--- src/rtl/spi_req_arbiter.sv ---
// rtl/spi_req_arbiter.sv - round-robin arbiter sharing one SPI master between requesters
module spi_req_arbiter #(
   parameter int NUM_REQ = 4,
   parameter int DATA_W  = 12,
   parameter int TIMEOUT = 1024
) (
   input  logic                      clk,
   input  logic                      rst,
   input  logic [NUM_REQ-1:0]        req,
   input  logic [NUM_REQ*DATA_W-1:0] req_data,
   output logic [NUM_REQ-1:0]        gnt,
   output logic [NUM_REQ-1:0]        rsp_valid,
   output logic [DATA_W-1:0]         rsp_data,
   output logic                      rsp_err,
   output logic                      busy,
   output logic                      m_newd,
   output logic [DATA_W-1:0]         m_din,
   input  logic [DATA_W-1:0]         m_dout,
   input  logic                      m_done,
   input  logic                      m_sclk
);

   localparam int PW = $clog2(NUM_REQ);
   localparam int CW = $clog2(TIMEOUT + 1);
   localparam logic [PW-1:0]      LAST    = PW'(NUM_REQ - 1);
   localparam logic [CW-1:0]      CNT_LIM = CW'(TIMEOUT - 1);
   localparam logic [CW-1:0]      CNT_MAX = CW'(TIMEOUT);
   localparam logic [NUM_REQ-1:0] ONE     = NUM_REQ'(1);

   typedef enum logic [1:0] {IDLE = 2'd0, START = 2'd1, WAIT = 2'd2} state_t;

   state_t              state, state_nx;
   logic [PW-1:0]       ptr, ptr_nx;
   logic [PW-1:0]       owner, owner_nx;
   logic [CW-1:0]       cnt, cnt_nx;
   logic                m_sclk_q, m_done_q;
   logic                sclk_rise, done_rise, tmo;
   logic [PW-1:0]       sel;
   logic [NUM_REQ-1:0]  gnt_nx, rsp_valid_nx;
   logic [DATA_W-1:0]   rsp_data_nx, m_din_nx;
   logic                rsp_err_nx, busy_nx, m_newd_nx;

   assign sclk_rise = m_sclk & ~m_sclk_q;
   assign done_rise = m_done & ~m_done_q;
   // the counter saturates so a late sclk edge in START still leads to an abort in WAIT
   assign tmo       = (cnt >= CNT_LIM);

   // first set request bit at or above the pointer, wrapping around
   function automatic logic [PW-1:0] rr_pick(input logic [NUM_REQ-1:0] r, input logic [PW-1:0] p);
      logic [PW-1:0] k;
      logic [PW:0]   sum;
      k = p;
      for (int i = NUM_REQ - 1; i >= 0; i--) begin
         sum = {1'b0, p} + (PW+1)'(i);
         if (sum >= (PW+1)'(NUM_REQ)) begin
            sum = sum - (PW+1)'(NUM_REQ);
         end
         if (r[sum[PW-1:0]]) begin
            k = sum[PW-1:0];
         end
      end
      return k;
   endfunction

   assign sel = rr_pick(req, ptr);

   // state register
   always_ff @(posedge clk or negedge rst) begin
      if (!rst) begin
         state <= IDLE;
      end else begin
         state <= state_nx;
      end
   end

   // next-state logic
   always_comb begin
      state_nx = state;
      case (state)
         IDLE: begin
            if (req != '0) begin
               state_nx = START;
            end
         end
         START: begin
            if (sclk_rise) begin
               state_nx = WAIT;
            end else if (tmo) begin
               state_nx = IDLE;
            end
         end
         WAIT: begin
            if (done_rise || tmo) begin
               state_nx = IDLE;
            end
         end
         default: state_nx = IDLE;
      endcase
   end

   // next values of the registered outputs and transaction bookkeeping
   always_comb begin
      gnt_nx       = '0;
      rsp_valid_nx = '0;
      rsp_data_nx  = rsp_data;
      rsp_err_nx   = rsp_err;
      m_newd_nx    = m_newd;
      m_din_nx     = m_din;
      owner_nx     = owner;
      ptr_nx       = ptr;
      cnt_nx       = cnt;
      if (state != IDLE && cnt != CNT_MAX) begin
         cnt_nx = cnt + CW'(1);
      end
      case (state)
         IDLE: begin
            if (req != '0) begin
               gnt_nx    = ONE << sel;
               m_din_nx  = req_data[int'(sel)*DATA_W +: DATA_W];
               m_newd_nx = 1'b1;
               owner_nx  = sel;
               ptr_nx    = (sel == LAST) ? '0 : sel + PW'(1);
               cnt_nx    = '0;
            end
         end
         START: begin
            if (sclk_rise) begin
               m_newd_nx = 1'b0;
            end else if (tmo) begin
               m_newd_nx    = 1'b0;
               rsp_valid_nx = ONE << owner;
               rsp_err_nx   = 1'b1;
               rsp_data_nx  = '0;
            end
         end
         WAIT: begin
            if (done_rise) begin
               rsp_valid_nx = ONE << owner;
               rsp_err_nx   = 1'b0;
               rsp_data_nx  = m_dout;
            end else if (tmo) begin
               m_newd_nx    = 1'b0;
               rsp_valid_nx = ONE << owner;
               rsp_err_nx   = 1'b1;
               rsp_data_nx  = '0;
            end
         end
         default: begin
            m_newd_nx = 1'b0;
         end
      endcase
      busy_nx = (state_nx != IDLE);
   end

   // output and bookkeeping registers
   always_ff @(posedge clk or negedge rst) begin
      if (!rst) begin
         gnt       <= '0;
         rsp_valid <= '0;
         rsp_data  <= '0;
         rsp_err   <= 1'b0;
         busy      <= 1'b0;
         m_newd    <= 1'b0;
         m_din     <= '0;
         owner     <= '0;
         ptr       <= '0;
         cnt       <= '0;
      end else begin
         gnt       <= gnt_nx;
         rsp_valid <= rsp_valid_nx;
         rsp_data  <= rsp_data_nx;
         rsp_err   <= rsp_err_nx;
         busy      <= busy_nx;
         m_newd    <= m_newd_nx;
         m_din     <= m_din_nx;
         owner     <= owner_nx;
         ptr       <= ptr_nx;
         cnt       <= cnt_nx;
      end
   end

   // previous-cycle samples for sclk and done edge detection
   always_ff @(posedge clk or negedge rst) begin
      if (!rst) begin
         m_sclk_q <= 1'b0;
         m_done_q <= 1'b0;
      end else begin
         m_sclk_q <= m_sclk;
         m_done_q <= m_done;
      end
   end

endmodule

--- config.mk ---
export PLATFORM = asap7
export DESIGN_NAME = spi_req_arbiter
export DESIGN_NICKNAME = d
export VERILOG_FILES = /design/src/rtl/spi_req_arbiter.sv
export SDC_FILE = /design/constraint.sdc
export NUM_CORES = 1
export LEC_CHECK = 0
export BUFFER_PORTS_ARGS = -buffer_cell BUFx2_ASAP7_75t_R
export CAP_MARGIN = 5
export CORE_ASPECT_RATIO = 1.25
export CORE_MARGIN = 1
export CORE_UTILIZATION = 27
export CORNER = TC
export DETAILED_ROUTE_END_ITERATION = 7
export PLACE_DENSITY = 0.55
export SYNTH_ARGS = -nofsm -noshare
export SYNTH_HDL_FRONTEND = slang
export SYNTH_SLANG_ARGS = --single-unit
--- constraint.sdc ---
# times in ps, capacitances in fF
create_clock -name clk -period 340 [get_ports clk]
set_input_delay 34 -clock clk [delete_from_list [all_inputs] [get_ports clk]]
set_output_delay 34 -clock clk [all_outputs]
set_load 2 [all_outputs]
# Word level (Yosys, flattened, before mapping)
# Index checks and enable logic that the tools add are counted.
[op_classes] addsub=9 multipliers=1 order_cmp=9 eq_ne=7 n_shift=3 mux=44 n_bitwise=4 reduce_logical=10
[op_table] operator="48-bit by 7-bit variable part select with 12-bit output" n=1
[op_table] operator="12-bit two-way mux" n=3
[op_table] operator="11-bit two-way mux" n=3
[op_table] operator="2-bit two-way mux" n=13
[op_table] operator="12-bit case mux with 2 select lines" n=1
[op_table] operator="4-bit two-way mux" n=5
[op_table] operator="2-bit by 3-bit less-than comparator with 1-bit output, second input constant" n=4
[op_table] operator="11-bit by 1-bit adder with 11-bit output, second input constant" n=1
[op_table] operator="11-bit by 10-bit >= comparator with 1-bit output, second input constant" n=1
[op_table] operator="1-bit two-way mux" n=11
[op_table] operator="11-bit inequality test, second input constant" n=1
[op_table] operator="3-bit >= comparator, second input constant" n=3
[op_table] operator="1-bit binary-select mux with 2-bit select" n=4
[op_table] operator="4-bit case mux with 2 select lines" n=1
[op_table] operator="1-bit by 2-bit << shifter with 4-bit output, first input constant" n=2
[op_table] operator="2-bit by 1-bit subtractor with 2-bit output, second input constant" n=4
[op_table] operator="2-bit by 2-bit adder with 3-bit output, second input constant" n=2
[op_table] operator="2-bit inequality test, second input constant" n=3
[op_table] operator="2-bit case mux with 3 select lines" n=1
[op_table] operator="2-bit AND reduction" n=3
[op_table] operator="2-bit nonzero test" n=3
[op_table] operator="2-bit == test, second input constant" n=2
[op_table] operator="2-bit by 2-bit multiplier with 4-bit output, second input constant" n=1
[op_table] operator="4-bit nonzero test" n=1
[op_table] operator="11 further kinds" n=13
[totals] regBits=54 inputBits=68 out_inout_bits=35 elab_cells=100

# Logic depth before layout (Yosys ltp)
# Gate-level depths: netlist of run 1.
[depth] ltp_word=12 ltp_mapped=8

# Worst setup path after synthesis of run 1
# No wires, ideal clock.
[synth_timing] kind="reg2reg" from="reg cnt[2]" to="reg rsp_data[10]" setup_ps=8.7 arrival_ps=290.5 required_ps=331.3 setup_slack_ps=40.8 stages_incl_launch_ff=8 synth_period_minus_slack_ps=299.2 path_cell_list="DFFASRHQNx1 > OR3x1 > OR5x1 > AND2x2 > AO21x2 > AND2x4 > BUFx4f > AO32x1"
[synth_via] elab_chain_cells=4 word_cells_on_any_way=5 cone_classes="order compare (1); mux (4)"
[synth_lines] element="from (decl)" line_no="35" source="logic [CW-1:0] cnt, cnt_nx;"
[synth_lines] element="from (signal assigned)" line_no="178" source="cnt <= cnt_nx;"
[synth_lines] element="11-bit by 10-bit >= comparator with 1-bit output *" line_no="46" source="assign tmo = (cnt >= CNT_LIM);"
[synth_lines] element="12-bit two-way mux *"
[synth_lines] element="12-bit two-way mux (on tied branches)"
[synth_lines] element="12-bit case mux with 2 select lines *"
[synth_lines] element="to (signal assigned)" line_no="171" source="rsp_data <= rsp_data_nx;"
[synth_lines] element="to (decl)" line_no="13" source="output logic [DATA_W-1:0] rsp_data,"
# Mark *: on every way between the ends. The rest lies on a longest branch, timed or not. The select of a mux whose other input is x is not followed.
# A chain may end at the register's enable or synchronous reset.

# Worst setup path after layout of run 1
[layout_timing] from="reg ptr[1]" to="reg m_din[7]"
[layout_via] elab_chain_cells=11 word_cells_on_any_way=29 cone_classes="add/sub (7); mul (1); order compare (4); shift (1); mux (16)"
[layout_lines] element="from (decl)" line_no="33" source="logic [PW-1:0] ptr, ptr_nx;"
[layout_lines] element="from (signal assigned)" line_no="177" source="ptr <= ptr_nx;"
[layout_lines] element="2-bit by 2-bit adder with 3-bit output" line_no="54" source="sum = {1'b0, p} + (PW+1)'(i);"
[layout_lines] element="3-bit >= comparator / 2-bit by 1-bit subtractor with 2-bit output (equally long branches)" line_no="55, 56"
[layout_lines] element="2-bit two-way mux" line_no="55" source="if (sum >= (PW+1)'(NUM_REQ)) begin"
[layout_lines] element="1-bit binary-select mux with 2-bit select" line_no="58" source="if (r[sum[PW-1:0]]) begin"
[layout_lines] element="1-bit two-way mux (implied by the code)" line_no="58"
[layout_lines] element="2-bit two-way mux (3 in series)" line_no="58"
[layout_lines] element="2-bit two-way mux *" line_no="58"
[layout_lines] element="2-bit by 2-bit multiplier with 4-bit output *" line_no="119" source="m_din_nx = req_data[int'(sel)*DATA_W +: DATA_W];"
[layout_lines] element="48-bit by 7-bit variable part select with 12-bit output *" line_no="119"
[layout_lines] element="to (signal assigned)" line_no="175" source="m_din <= m_din_nx;"
[layout_lines] element="to (decl)" line_no="17" source="output logic [DATA_W-1:0] m_din,"
# Marked as above.

==> impl_metrics.tcl, run 1 <==
set metrics [dict create \
    rsz_0062_raised_after_global_routing "no" \
    design.portCount 103 \
    first_pass_detailed_route_iteration_total 3 \
    grt_first_pass_wirelength_um 1550 \
    cts-resized-gates 0 \
    numPortBuffers 102 \
    via_count 3442 \
    count_of_endpoints_failing_hold_in_the_final_timing_report 0 \
    avgRoutedWirePerCell_um 1.74 \
    place.detailed.hpwl_um 745 \
    ys_async_sr_fraction_pct 100 \
    path_depth 6 \
    vias_in_the_first_global_route 3332 \
    core_um2 158 \
    synth-seq-area-share_pct 47.4 \
    layout.filler_cells 779 \
    run_status "complete, no violations" \
    critical-path-slowest-cell "DFFASRHQNx1_ASAP7_75t_R" \
    floorplan.initialDensity_pct 27.3 \
    place_area_um2 54.6 \
    track_usage_pct 5.56 \
    detail_routed_via_count_per_cell 5.90 \
    cts.htree.levels 2 \
    cts_buffers 5 \
    die_y_um 16.1 \
    mean_area_per_synthesized_cell_um2 0.140 \
    worst_skew_pair.late_latency_ps 61 \
    timing.critical_path.buf_inv 1 \
    final_max_slew_viol_count 0 \
    cp-start-kind "flop" \
    preCtsSetupSlack_ps 17.0 \
    synthesis.area_um2 43.2 \
    timing.critical_path.required_ps 396 \
    type_of_the_worst_setup_path "flop to flop" \
    dieArea_um2 215 \
    drive_gt1_share_pct 44.7 \
    ys_ff_latch 54 \
    min_period_over_period_pct 96.6 \
    ys_warn_count 1 \
    slew_headroom_pct 45.3 \
    report.power.total_uw 863 \
    worst_hold_path_type "input pin to flop" \
    grt_start_max_net_pins 55 \
    syn2layout_area_growth_pct 31.5 \
    number_of_antenna_repair_diodes 0 \
    postSynthCellCount 308 \
    drt.antenna.violating_nets 0 \
    cellLeakagePower_nw 37.9 \
    drv.max_cap_violation_count 0 \
    post-route-drc-count 0 \
    synthMostInstantiatedCell "DFFASRHQNx1_ASAP7_75t_R" \
    die_x_um 13.3 \
    r2r-end "m_din[7]" \
    ff2ff_setup_slack_ps 11 \
    floorplan.rows 52 \
    setup_viol_count_final 0 \
    fin_tns_setup_ps 0 \
    fin_skew_ps 4.84 \
    cp_cell_sequence "INVx1 -> AO22x1 -> AO222x2 -> AND2x2 -> OR3x1 -> OA211x2" \
    endpoint "m_din[7]" \
    tritoncts_clock_tree "built" \
    timing.critical_path.max_delay_family "compound AO/OA/AOI/OAI gates" \
    synthDistinctLibCells 35 \
    regToRegStartpoint "ptr[1]" \
    reg2reg_depth 6 \
    clockRootBuffer "BUFx4_ASAP7_75t_R" \
    timing.final.ws_setup_ps 11.5 \
    number_of_nets_in_the_final_layout 546 \
    minimum_period_implied_by_the_final_worst_setup_slack_ps 329 \
    worst_setup_path_end_kind "flop" \
    dominantRegCellSynth "DFFASRHQNx1_ASAP7_75t_R" \
    netlist.top_cell.by_area "DFFASRHQNx1_ASAP7_75t_R" \
    timing.fmax_mhz 3040 \
    worst-slew-pin-transition_ps 175 \
    globalRouteOverflowTotal 0 \
    totalWireLength_um 1010 \
    finish.utilization_pct 35.9 \
    path_clk_slew_ps 32 \
    clock-sinks 54 \
    gpl.final_weighted_congestion 0.554 \
    initialDrtViolationCount 71 \
    worst_setup_path_startpoint "ptr[1]" \
    peakVddDrop_v 0.00565 \
    post-synth-top-area-fraction_pct 47.4 \
    cp_max_fo 14 \
    synthTopCellsByArea "DFFASRHQNx1_ASAP7_75t_R (47%), AND2x2_ASAP7_75t_R (9.5%), AO21x1_ASAP7_75t_R (6.9%)" \
    worstPathArrival_ps 384 \
    clk_path_buf_depth 2 \
    power_density_mw_per_mm2 15200 \
    critical_path.max_stage_delay_ps 89 \
    fin_area_um2 56.9 \
    leading_cell_types_by_count_after_synthesis "DFFASRHQNx1_ASAP7_75t_R (54), AND2x2_ASAP7_75t_R (47), INVx1_ASAP7_75t_R (47), AO21x1_ASAP7_75t_R (34), OR3x1_ASAP7_75t_R (19)" \
]
where the power goes:
part           total (mW)  leakage [nW]  internal [mW]  switching, mW
Sequential          0.291          8.91          0.259         0.0324
Clock              0.0983         0.981         0.0325         0.0658
Combinational       0.473          28.0          0.241          0.232
Total               0.863          37.9          0.532          0.330
worst reg2reg max path, stage delays in order, from the launching register on:
cell	delay (ps)
DFFASRHQNx1_ASAP7_75t_R	89
INVx1_ASAP7_75t_R	33
AO22x1_ASAP7_75t_R	39
AO222x2_ASAP7_75t_R	64
AND2x2_ASAP7_75t_R	35
OR3x1_ASAP7_75t_R	28
OA211x2_ASAP7_75t_R	35
final cells by class:
cell class                 count  area [um2]  share of cell area [%]
inverter                      48        2.11                    3.72
clock inverter                 3       0.306                   0.538
tie                           54        2.36                    4.15
clock buffer                   5       0.510                   0.897
multi-input combinational    189        18.8                    33.0
timing repair buffer         126        9.30                    16.4
tap                          104        3.03                    5.33
sequential                    54        20.5                    36.0
layer usage:
metal | global-route usage (%) | wire (um)
M5 | 3.35 | 89
M7 | 0 | 0
M6 | 0 | 0
M4 | 1.50 | 78
M2 | 10.8 | 343
M3 | 11.6 | 501
per-stage QoR:
stage                     instances  hold WS (ps)
after floorplan                 361          12.8
after global placement          557          40.9
after detailed placement        557          41.1
after CTS                       581          2.13
after global routing            583          1.46
final                           583          3.82
registers in the layout (all words and copies together), names as in the netlist:
name,count
m_din,12
rsp_data,12
cnt,11
gnt,4
rsp_valid,4
owner,2
ptr,2
state,2
busy,1
m_done_q,1
m_newd,1
m_sclk_q,1
rsp_err,1
worst min path at each step:
stage,to,start,depth (start not counted)
final,m_done_q,m_done,3
after global routing,m_done_q,m_done,3
after CTS,m_done_q,m_done,3
after detailed placement,m_done_q,m_done,1
after global placement,m_done_q,m_done,1
after floorplan,busy,rst,0
kinds of logic (layout without fill, tap and decap cells):
| kind of cell | after synthesis | in the layout | share of synthesized area (%) |
|---|---|---|---|
| flip-flops | 54 | 54 | 47.4 |
| buffers and inverters | 65 | 182 | 9.54 |
| AND/OR/NAND/NOR | 104 | 104 | 21.8 |
| other | 1 | 54 | 0.101 |
| XOR/XNOR | 4 | 4 | 1.48 |
| AO/OA/AOI/OAI | 80 | 81 | 19.7 |
cells in the final DEF, fill, tap and decap left out, types with 3 or more instances in the layout:
cell / synthesis / layout
AND3x1_ASAP7_75t_R: 14 / 14
OR4x1_ASAP7_75t_R: 3 / 3
NOR2x1_ASAP7_75t_R: 4 / 4
AOI22x1_ASAP7_75t_R: 3 / 3
AND2x2_ASAP7_75t_R: 47 / 47
OAI21x1_ASAP7_75t_R: 4 / 4
AO32x1_ASAP7_75t_R: 12 / 12
NAND2x1_ASAP7_75t_R: 8 / 8
DFFASRHQNx1_ASAP7_75t_R: 54 / 54
BUFx3_ASAP7_75t_R: 1 / 8
OA21x2_ASAP7_75t_R: 3 / 3
AO22x1_ASAP7_75t_R: 3 / 3
BUFx2_ASAP7_75t_R: 6 / 118
OA211x2_ASAP7_75t_R: 15 / 15
OR3x1_ASAP7_75t_R: 19 / 19
BUFx4_ASAP7_75t_R: 0 / 5
TIEHIx1_ASAP7_75t_R: 1 / 54
INVx1_ASAP7_75t_R: 47 / 47
AO21x1_ASAP7_75t_R: 34 / 34
XOR2x2_ASAP7_75t_R: 3 / 3
repair_timing:
| action | in CTS | in global routing |
|---|---|---|
| hold endpoints to repair | 14 | 0 |
| hold buffers | 16 | 0 |
| endpoints found under the setup margin | 0 | 5 |
| setup buffers | 0 | 1 |
Note: power is estimated with default switching activity, not from simulation.
==> run 2: changes to the inputs <==
--- a/config.mk
+++ b/config.mk
@@ -12,7 +12,7 @@
 export CORE_UTILIZATION = 27
 export CORNER = TC
 export DETAILED_ROUTE_END_ITERATION = 7
-export PLACE_DENSITY = 0.55
+export PLACE_DENSITY = 0.56
 export SYNTH_ARGS = -nofsm -noshare
 export SYNTH_HDL_FRONTEND = slang
 export SYNTH_SLANG_ARGS = --single-unit
==> constraint.sdc (replaced) <==
# times in ps, capacitances in fF
create_clock -name clk -period 264 [get_ports clk]
set_input_delay 26.4 -clock clk [delete_from_list [all_inputs] [get_ports clk]]
set_output_delay 26.4 -clock clk [all_outputs]
set_load 2 [all_outputs]
==> run 2 against run 1 <==
  * The flow now finishes with violations (negative setup slack)
  * Sequential power is 27% higher
  * Sequential cell count stayed put
  * Die area did not move
  * Global-route usage is 0.41 points higher
  * Critical path type unchanged
  * Highest routed layer unchanged
==> impl_metrics.tcl, run 2 (synthesis gave the netlist of run 1 again) <==
set metrics [dict create \
    run_status "finished with violations" \
    failed_checks "negative setup slack" \
    finish.utilization_pct 39.7 \
    timing.fmax_mhz 3410 \
    post-route-drc-count 0 \
    biggestRegsByFlops "m_din: 12 flops, rsp_data: 12 flops, cnt: 11 flops" \
    m3_wirelength_um 572 \
    layout.filler_cells 797 \
    path_clk_slew_ps 33 \
    grt_start_max_net_pins 38 \
    design.portCount 103 \
    cts_buffers 5 \
    clk_path_buf_depth 2 \
    hold_ws_ps 2.86 \
    floorplan.initialDensity_pct 27.3 \
    cp-start-kind "flop" \
    timing.final.ws_setup_ps -29.3 \
    gpl.final_weighted_congestion 0.559 \
    min_period_over_period_pct 111 \
    multi_input_area_um2 19.5 \
    die_y_um 16.1 \
    top_signal_layer_used "M5" \
    clockRootBuffer "BUFx4_ASAP7_75t_R" \
    critical_path.max_stage_delay_ps 81 \
    count_of_endpoints_failing_hold_in_the_final_timing_report 0 \
    fin_skew_ps 4.79 \
    cellLeakagePower_nw 47.1 \
    place_area_um2 57.6 \
    worst_hold_path_type "input pin to flop" \
    totalWireLength_um 1100 \
    power_density_mw_per_mm2 19400 \
    detail_routed_via_count_per_cell 5.83 \
    report.power.total_mw 1.22 \
    timing.critical_path.required_ps 320 \
    track_usage_pct 5.97 \
    vias_in_the_first_global_route 3611 \
    first_pass_detailed_route_iteration_total 4 \
    die_x_um 13.3 \
    type_of_the_worst_setup_path "flop to flop" \
    floorplan.rows 52 \
    drive_gt1_share_pct 51.5 \
    final_max_slew_viol_count 0 \
    grt_first_pass_wirelength_um 1660 \
    initialDrtViolationCount 75 \
    fin_tns_setup_ps -593 \
    globalRouteOverflowTotal 0 \
    fin_area_um2 62.9 \
    tritoncts_clock_tree "built" \
    layout_commonest_cell "BUFx2_ASAP7_75t_R" \
    number_of_nets_in_the_final_layout 603 \
    worst_skew_pair.late_latency_ps 61 \
    avgRoutedWirePerCell_um 1.72 \
    post_layout_nonfiller_instances 640 \
    worst-slew-pin-transition_ps 80.7 \
    minimum_period_implied_by_the_final_worst_setup_slack_ps 293 \
    cp_max_fo 6 \
    core_um2 158 \
    detail_route.wirelength.m2_um 376 \
    worstPathArrival_ps 349 \
    peakVddDrop_v 0.00694 \
    critical-path-slowest-cell "DFFASRHQNx1_ASAP7_75t_R" \
    area.sequential_um2 20.5 \
    cp_cell_sequence "NAND2x1 -> AO22x1 -> AO222x2 -> BUFx6f -> AND2x2 -> OR3x1 -> OA211x2" \
    dieArea_um2 215 \
    timing.critical_path.buf_inv 1 \
    drv.max_cap_violation_count 0 \
    numPortBuffers 102 \
    drt.antenna.violating_nets 0 \
    timing.critical_path.max_delay_family "compound AO/OA/AOI/OAI gates" \
    slew_headroom_pct 74.8 \
    rsz_0062_raised_after_global_routing "yes" \
    routed_length_on_m4_um 78 \
    syn2layout_area_growth_pct 45.6 \
    preCtsSetupSlack_ps -28.2 \
    cts.htree.levels 2 \
    via_count 3731 \
    clock-sinks 54 \
    leading_cell_types_in_the_layout_fill_and_taps_excluded "BUFx2_ASAP7_75t_R (135), DFFASRHQNx1_ASAP7_75t_R (54), TIEHIx1_ASAP7_75t_R (54)" \
    place.detailed.hpwl_um 803 \
    number_of_antenna_repair_diodes 0 \
    worst_setup_path_end_kind "flop" \
    setup_viol_count_final 34 \
    place.detailed.instances 585 \
]
[run 2: cell types whose count changed in the layout (fill, tap and decap cells not counted), moves of 2 or more]
| cell | change |
|---|---|
| BUFx3_ASAP7_75t_R | +28 |
| BUFx2_ASAP7_75t_R | +17 |
| AND2x4_ASAP7_75t_R | +5 |
| AND2x2_ASAP7_75t_R | -4 |
| NAND2x2_ASAP7_75t_R | +2 |
| BUFx6f_ASAP7_75t_R | +9 |
| NAND2x1_ASAP7_75t_R | -2 |
[run 2: timing repair]
action / in CTS / in global routing
gates cloned: 2 / 2
setup buffers: 4 / 7
setup endpoints to repair: 33 / 38
pin swaps: 8 / 13
gates resized for setup: 6 / 5
hold endpoints to repair: 31 / 0
hold buffers: 32 / 0
[run 2: layout make-up]
type | instances | area share (%)
tap | 104 | 4.82
timing repair buffer | 181 | 22.9
clock buffer | 5 | 0.811
multi-input combinational | 191 | 31.0
clock inverter | 3 | 0.788
tie | 54 | 3.75
inverter | 48 | 3.38
sequential | 54 | 32.5
[run 2: worst register-to-register path, delay by kind of cell, from the launching register on]
kind,cells,stage delay (ps)
AOI/OAI and AO/OA,3,116
DFF,1,81
and+or+nand+nor,3,67
buffers and inverters,1,25
[run 2: worst paths after layout]
path                       startpoint           to  slack [ps]  cells after the start
max                            ptr[1]    m_din[11]         -29                      7
min                         m_dout[2]  rsp_data[2]           3                      3
max reg2reg                    ptr[1]    m_din[11]         -29                      7
min reg2reg                   rsp_err      rsp_err          57                      1
max in group asynchronous         rst       cnt[2]         215                      4
min in group asynchronous         rst       ptr[1]          14                      4
[run 2: where the power goes]
group	leakage, nW	switching, mW	internal [mW]
Sequential	8.91	0.0372	0.333
Clock	0.944	0.0852	0.0417
Combinational	37.3	0.334	0.391
[run 2: metal layers]
layer,global-route usage [%],up-vias
M1,-,1444
M2,11.3,2024
M3,13.2,190
M4,1.77,73
M5,2.80,0
M6,0,0
M7,0,-
==> run 3: changes to the inputs <==
--- a/config.mk
+++ b/config.mk
@@ -11,6 +11,7 @@
 export CORE_MARGIN = 1
 export CORE_UTILIZATION = 27
 export CORNER = TC
+export CTS_BUF_LIST = BUFx16f_ASAP7_75t_R
 export DETAILED_ROUTE_END_ITERATION = 7
 export PLACE_DENSITY = 0.56
 export SYNTH_ARGS = -nofsm -noshare
==> run 3 against run 2 <==
  * Cell count decreased by 5.9%
  * Non-clock buffer count decreased by 37
  * Design area decreased by 3.2%
  * Global-route usage decreased by 0.19 points
  * Total power increased by 5.9%
  * Worst setup slack improved by 3.7 ps
  * The flow still finishes with violations (negative setup slack)
  * Hold slack improved by 1.9 ps
==> impl_metrics.tcl, run 3 (synthesis gave the netlist of run 1 again) <==
set metrics [dict create \
    path_clk_slew_ps 14 \
    cellLeakagePower_nw 45.7 \
    initialDrtViolationCount 72 \
    setup_viol_count_final 31 \
    final_max_slew_viol_count 0 \
    hold_path_end "m_done_q" \
    min_period_over_period_pct 110 \
    r2r-end "m_din[11]" \
    regToRegStartpoint "ptr[1]" \
    fin_tns_setup_ps -494 \
    gpl.final_weighted_congestion 0.559 \
    path_depth 7 \
    first_pass_detailed_route_iteration_total 4 \
    clockRootBuffer "BUFx16f_ASAP7_75t_R" \
    worst_hold_path_type "input pin to flop" \
    cp-start-kind "flop" \
    critical-path-slowest-cell "DFFASRHQNx1_ASAP7_75t_R" \
    leading_cell_types_in_the_layout_fill_and_taps_excluded "BUFx2_ASAP7_75t_R (105), DFFASRHQNx1_ASAP7_75t_R (54), TIEHIx1_ASAP7_75t_R (54)" \
    critical_path.max_stage_delay_ps 75 \
    core_um2 158 \
    rsz_0062_raised_after_global_routing "yes" \
    worst_setup_path_startpoint "ptr[1]" \
    number_of_nets_in_the_final_layout 565 \
    count_of_endpoints_failing_hold_in_the_final_timing_report 0 \
    worst-slew-pin-transition_ps 87.2 \
    cts_buffers 5 \
    globalRouteOverflowTotal 0 \
    post-route-drc-count 0 \
    timing.final.ws_setup_ps -25.6 \
    holdCritStartpoint "m_done" \
    preCtsSetupSlack_ps -28.2 \
    peakVddDrop_v 0.0111 \
    layout.filler_cells 801 \
    reg2reg_depth 7 \
    grt_first_pass_wirelength_um 1610 \
    drv.max_cap_violation_count 0 \
    number_of_antenna_repair_diodes 0 \
    failed_checks "negative setup slack" \
    timing.fmax_mhz 3450 \
    vias_in_the_first_global_route 3463 \
    place.detailed.hpwl_um 803 \
    design.portCount 103 \
    timing.critical_path.buf_inv 1 \
    minimum_period_implied_by_the_final_worst_setup_slack_ps 290 \
    floorplan.rows 52 \
    post_layout_nonfiller_instances 602 \
    min_path_cells 2 \
    run_status "finished with violations" \
    numPortBuffers 102 \
    die_x_um 13.3 \
    clk_path_buf_depth 2 \
    worst_skew_pair.late_latency_ps 42 \
    power_density_mw_per_mm2 21200 \
    track_usage_pct 5.78 \
    slew_headroom_pct 72.8 \
    drt.antenna.violating_nets 0 \
    detail_routed_via_count_per_cell 5.81 \
    cp_cell_sequence "NAND2x1 -> AO22x1 -> AO222x2 -> BUFx6f -> AND2x2 -> OR3x1 -> OA211x2" \
    place.detailed.instances 585 \
    syn2layout_area_growth_pct 40.9 \
    report.power.total_mw 1.29 \
    finish.utilization_pct 38.4 \
    clock-sinks 54 \
    dieArea_um2 215 \
    grt_start_max_net_pins 38 \
    floorplan.initialDensity_pct 27.3 \
    worstPathArrival_ps 324 \
    ff2ff_setup_slack_ps -26 \
    fin_skew_ps 2.78 \
    totalWireLength_um 1020 \
    avgRoutedWirePerCell_um 1.69 \
    type_of_the_worst_setup_path "flop to flop" \
    tritoncts_clock_tree "built" \
    timing.critical_path.required_ps 299 \
    drive_gt1_share_pct 47.8 \
    biggestRegsByFlops "m_din: 12 flops, rsp_data: 12 flops, cnt: 11 flops" \
    cp_max_fo 12 \
    layout_commonest_cell "BUFx2_ASAP7_75t_R" \
    via_count 3495 \
    timing.critical_path.max_delay_family "compound AO/OA/AOI/OAI gates" \
    cts.htree.levels 2 \
    worst_setup_path_end_kind "flop" \
    die_y_um 16.1 \
]
## run 3: layer usage
layer / track usage (%) / wire, um
M2: 11.1 / 351
M3: 12.6 / 518
M4: 1.74 / 74
M5: 2.69 / 72
M6: 0 / 0
M7: 0 / 0
## run 3: worst max-delay path by stage
stage | to
detailed placement | m_din[11]
global route | m_din[11]
global placement | m_din[11]
CTS | m_din[11]
floorplan | rsp_data[10]
finish | m_din[11]
## run 3: final cells by class
| cell class | instances | area (um2) | share of cell area, % |
|---|---|---|---|
| clock inverters | 3 | 0.496 | 0.814 |
| multi-input cells | 190 | 19.3 | 31.7 |
| tie cells | 54 | 2.36 | 3.88 |
| repair buffers | 144 | 11.5 | 18.8 |
| flip-flops and latches | 54 | 20.5 | 33.6 |
| well taps | 104 | 3.03 | 4.98 |
| clock buffers | 5 | 1.60 | 2.63 |
| inverters | 48 | 2.13 | 3.50 |
## run 3: timing repair
action,4_1_cts,5_1_grt
resized for setup,3,5
endpoints found under the hold margin,19,0
hold buffers,3,0
pin swaps,7,7
gates cloned,2,0
setup endpoints to repair,33,36
setup buffers,3,1
## run 3: power breakdown
part | internal, mW | switching [mW] | leakage (nW) | total, mW
logic | 0.365 | 0.319 | 33.9 | 0.684
clock network | 0.138 | 0.0977 | 2.90 | 0.236
registers | 0.336 | 0.0375 | 8.91 | 0.374
total | 0.839 | 0.454 | 45.7 | 1.29
## run 3: through the flow
step	cell area, um2	hold WS (ps)
2_1_floorplan	46.0	5.24
3_3_place_gp	57.6	33.3
3_5_place_dp	57.6	33.4
4_1_cts	60.6	3.29
5_1_grt	60.9	3.48
6_report	60.9	4.77
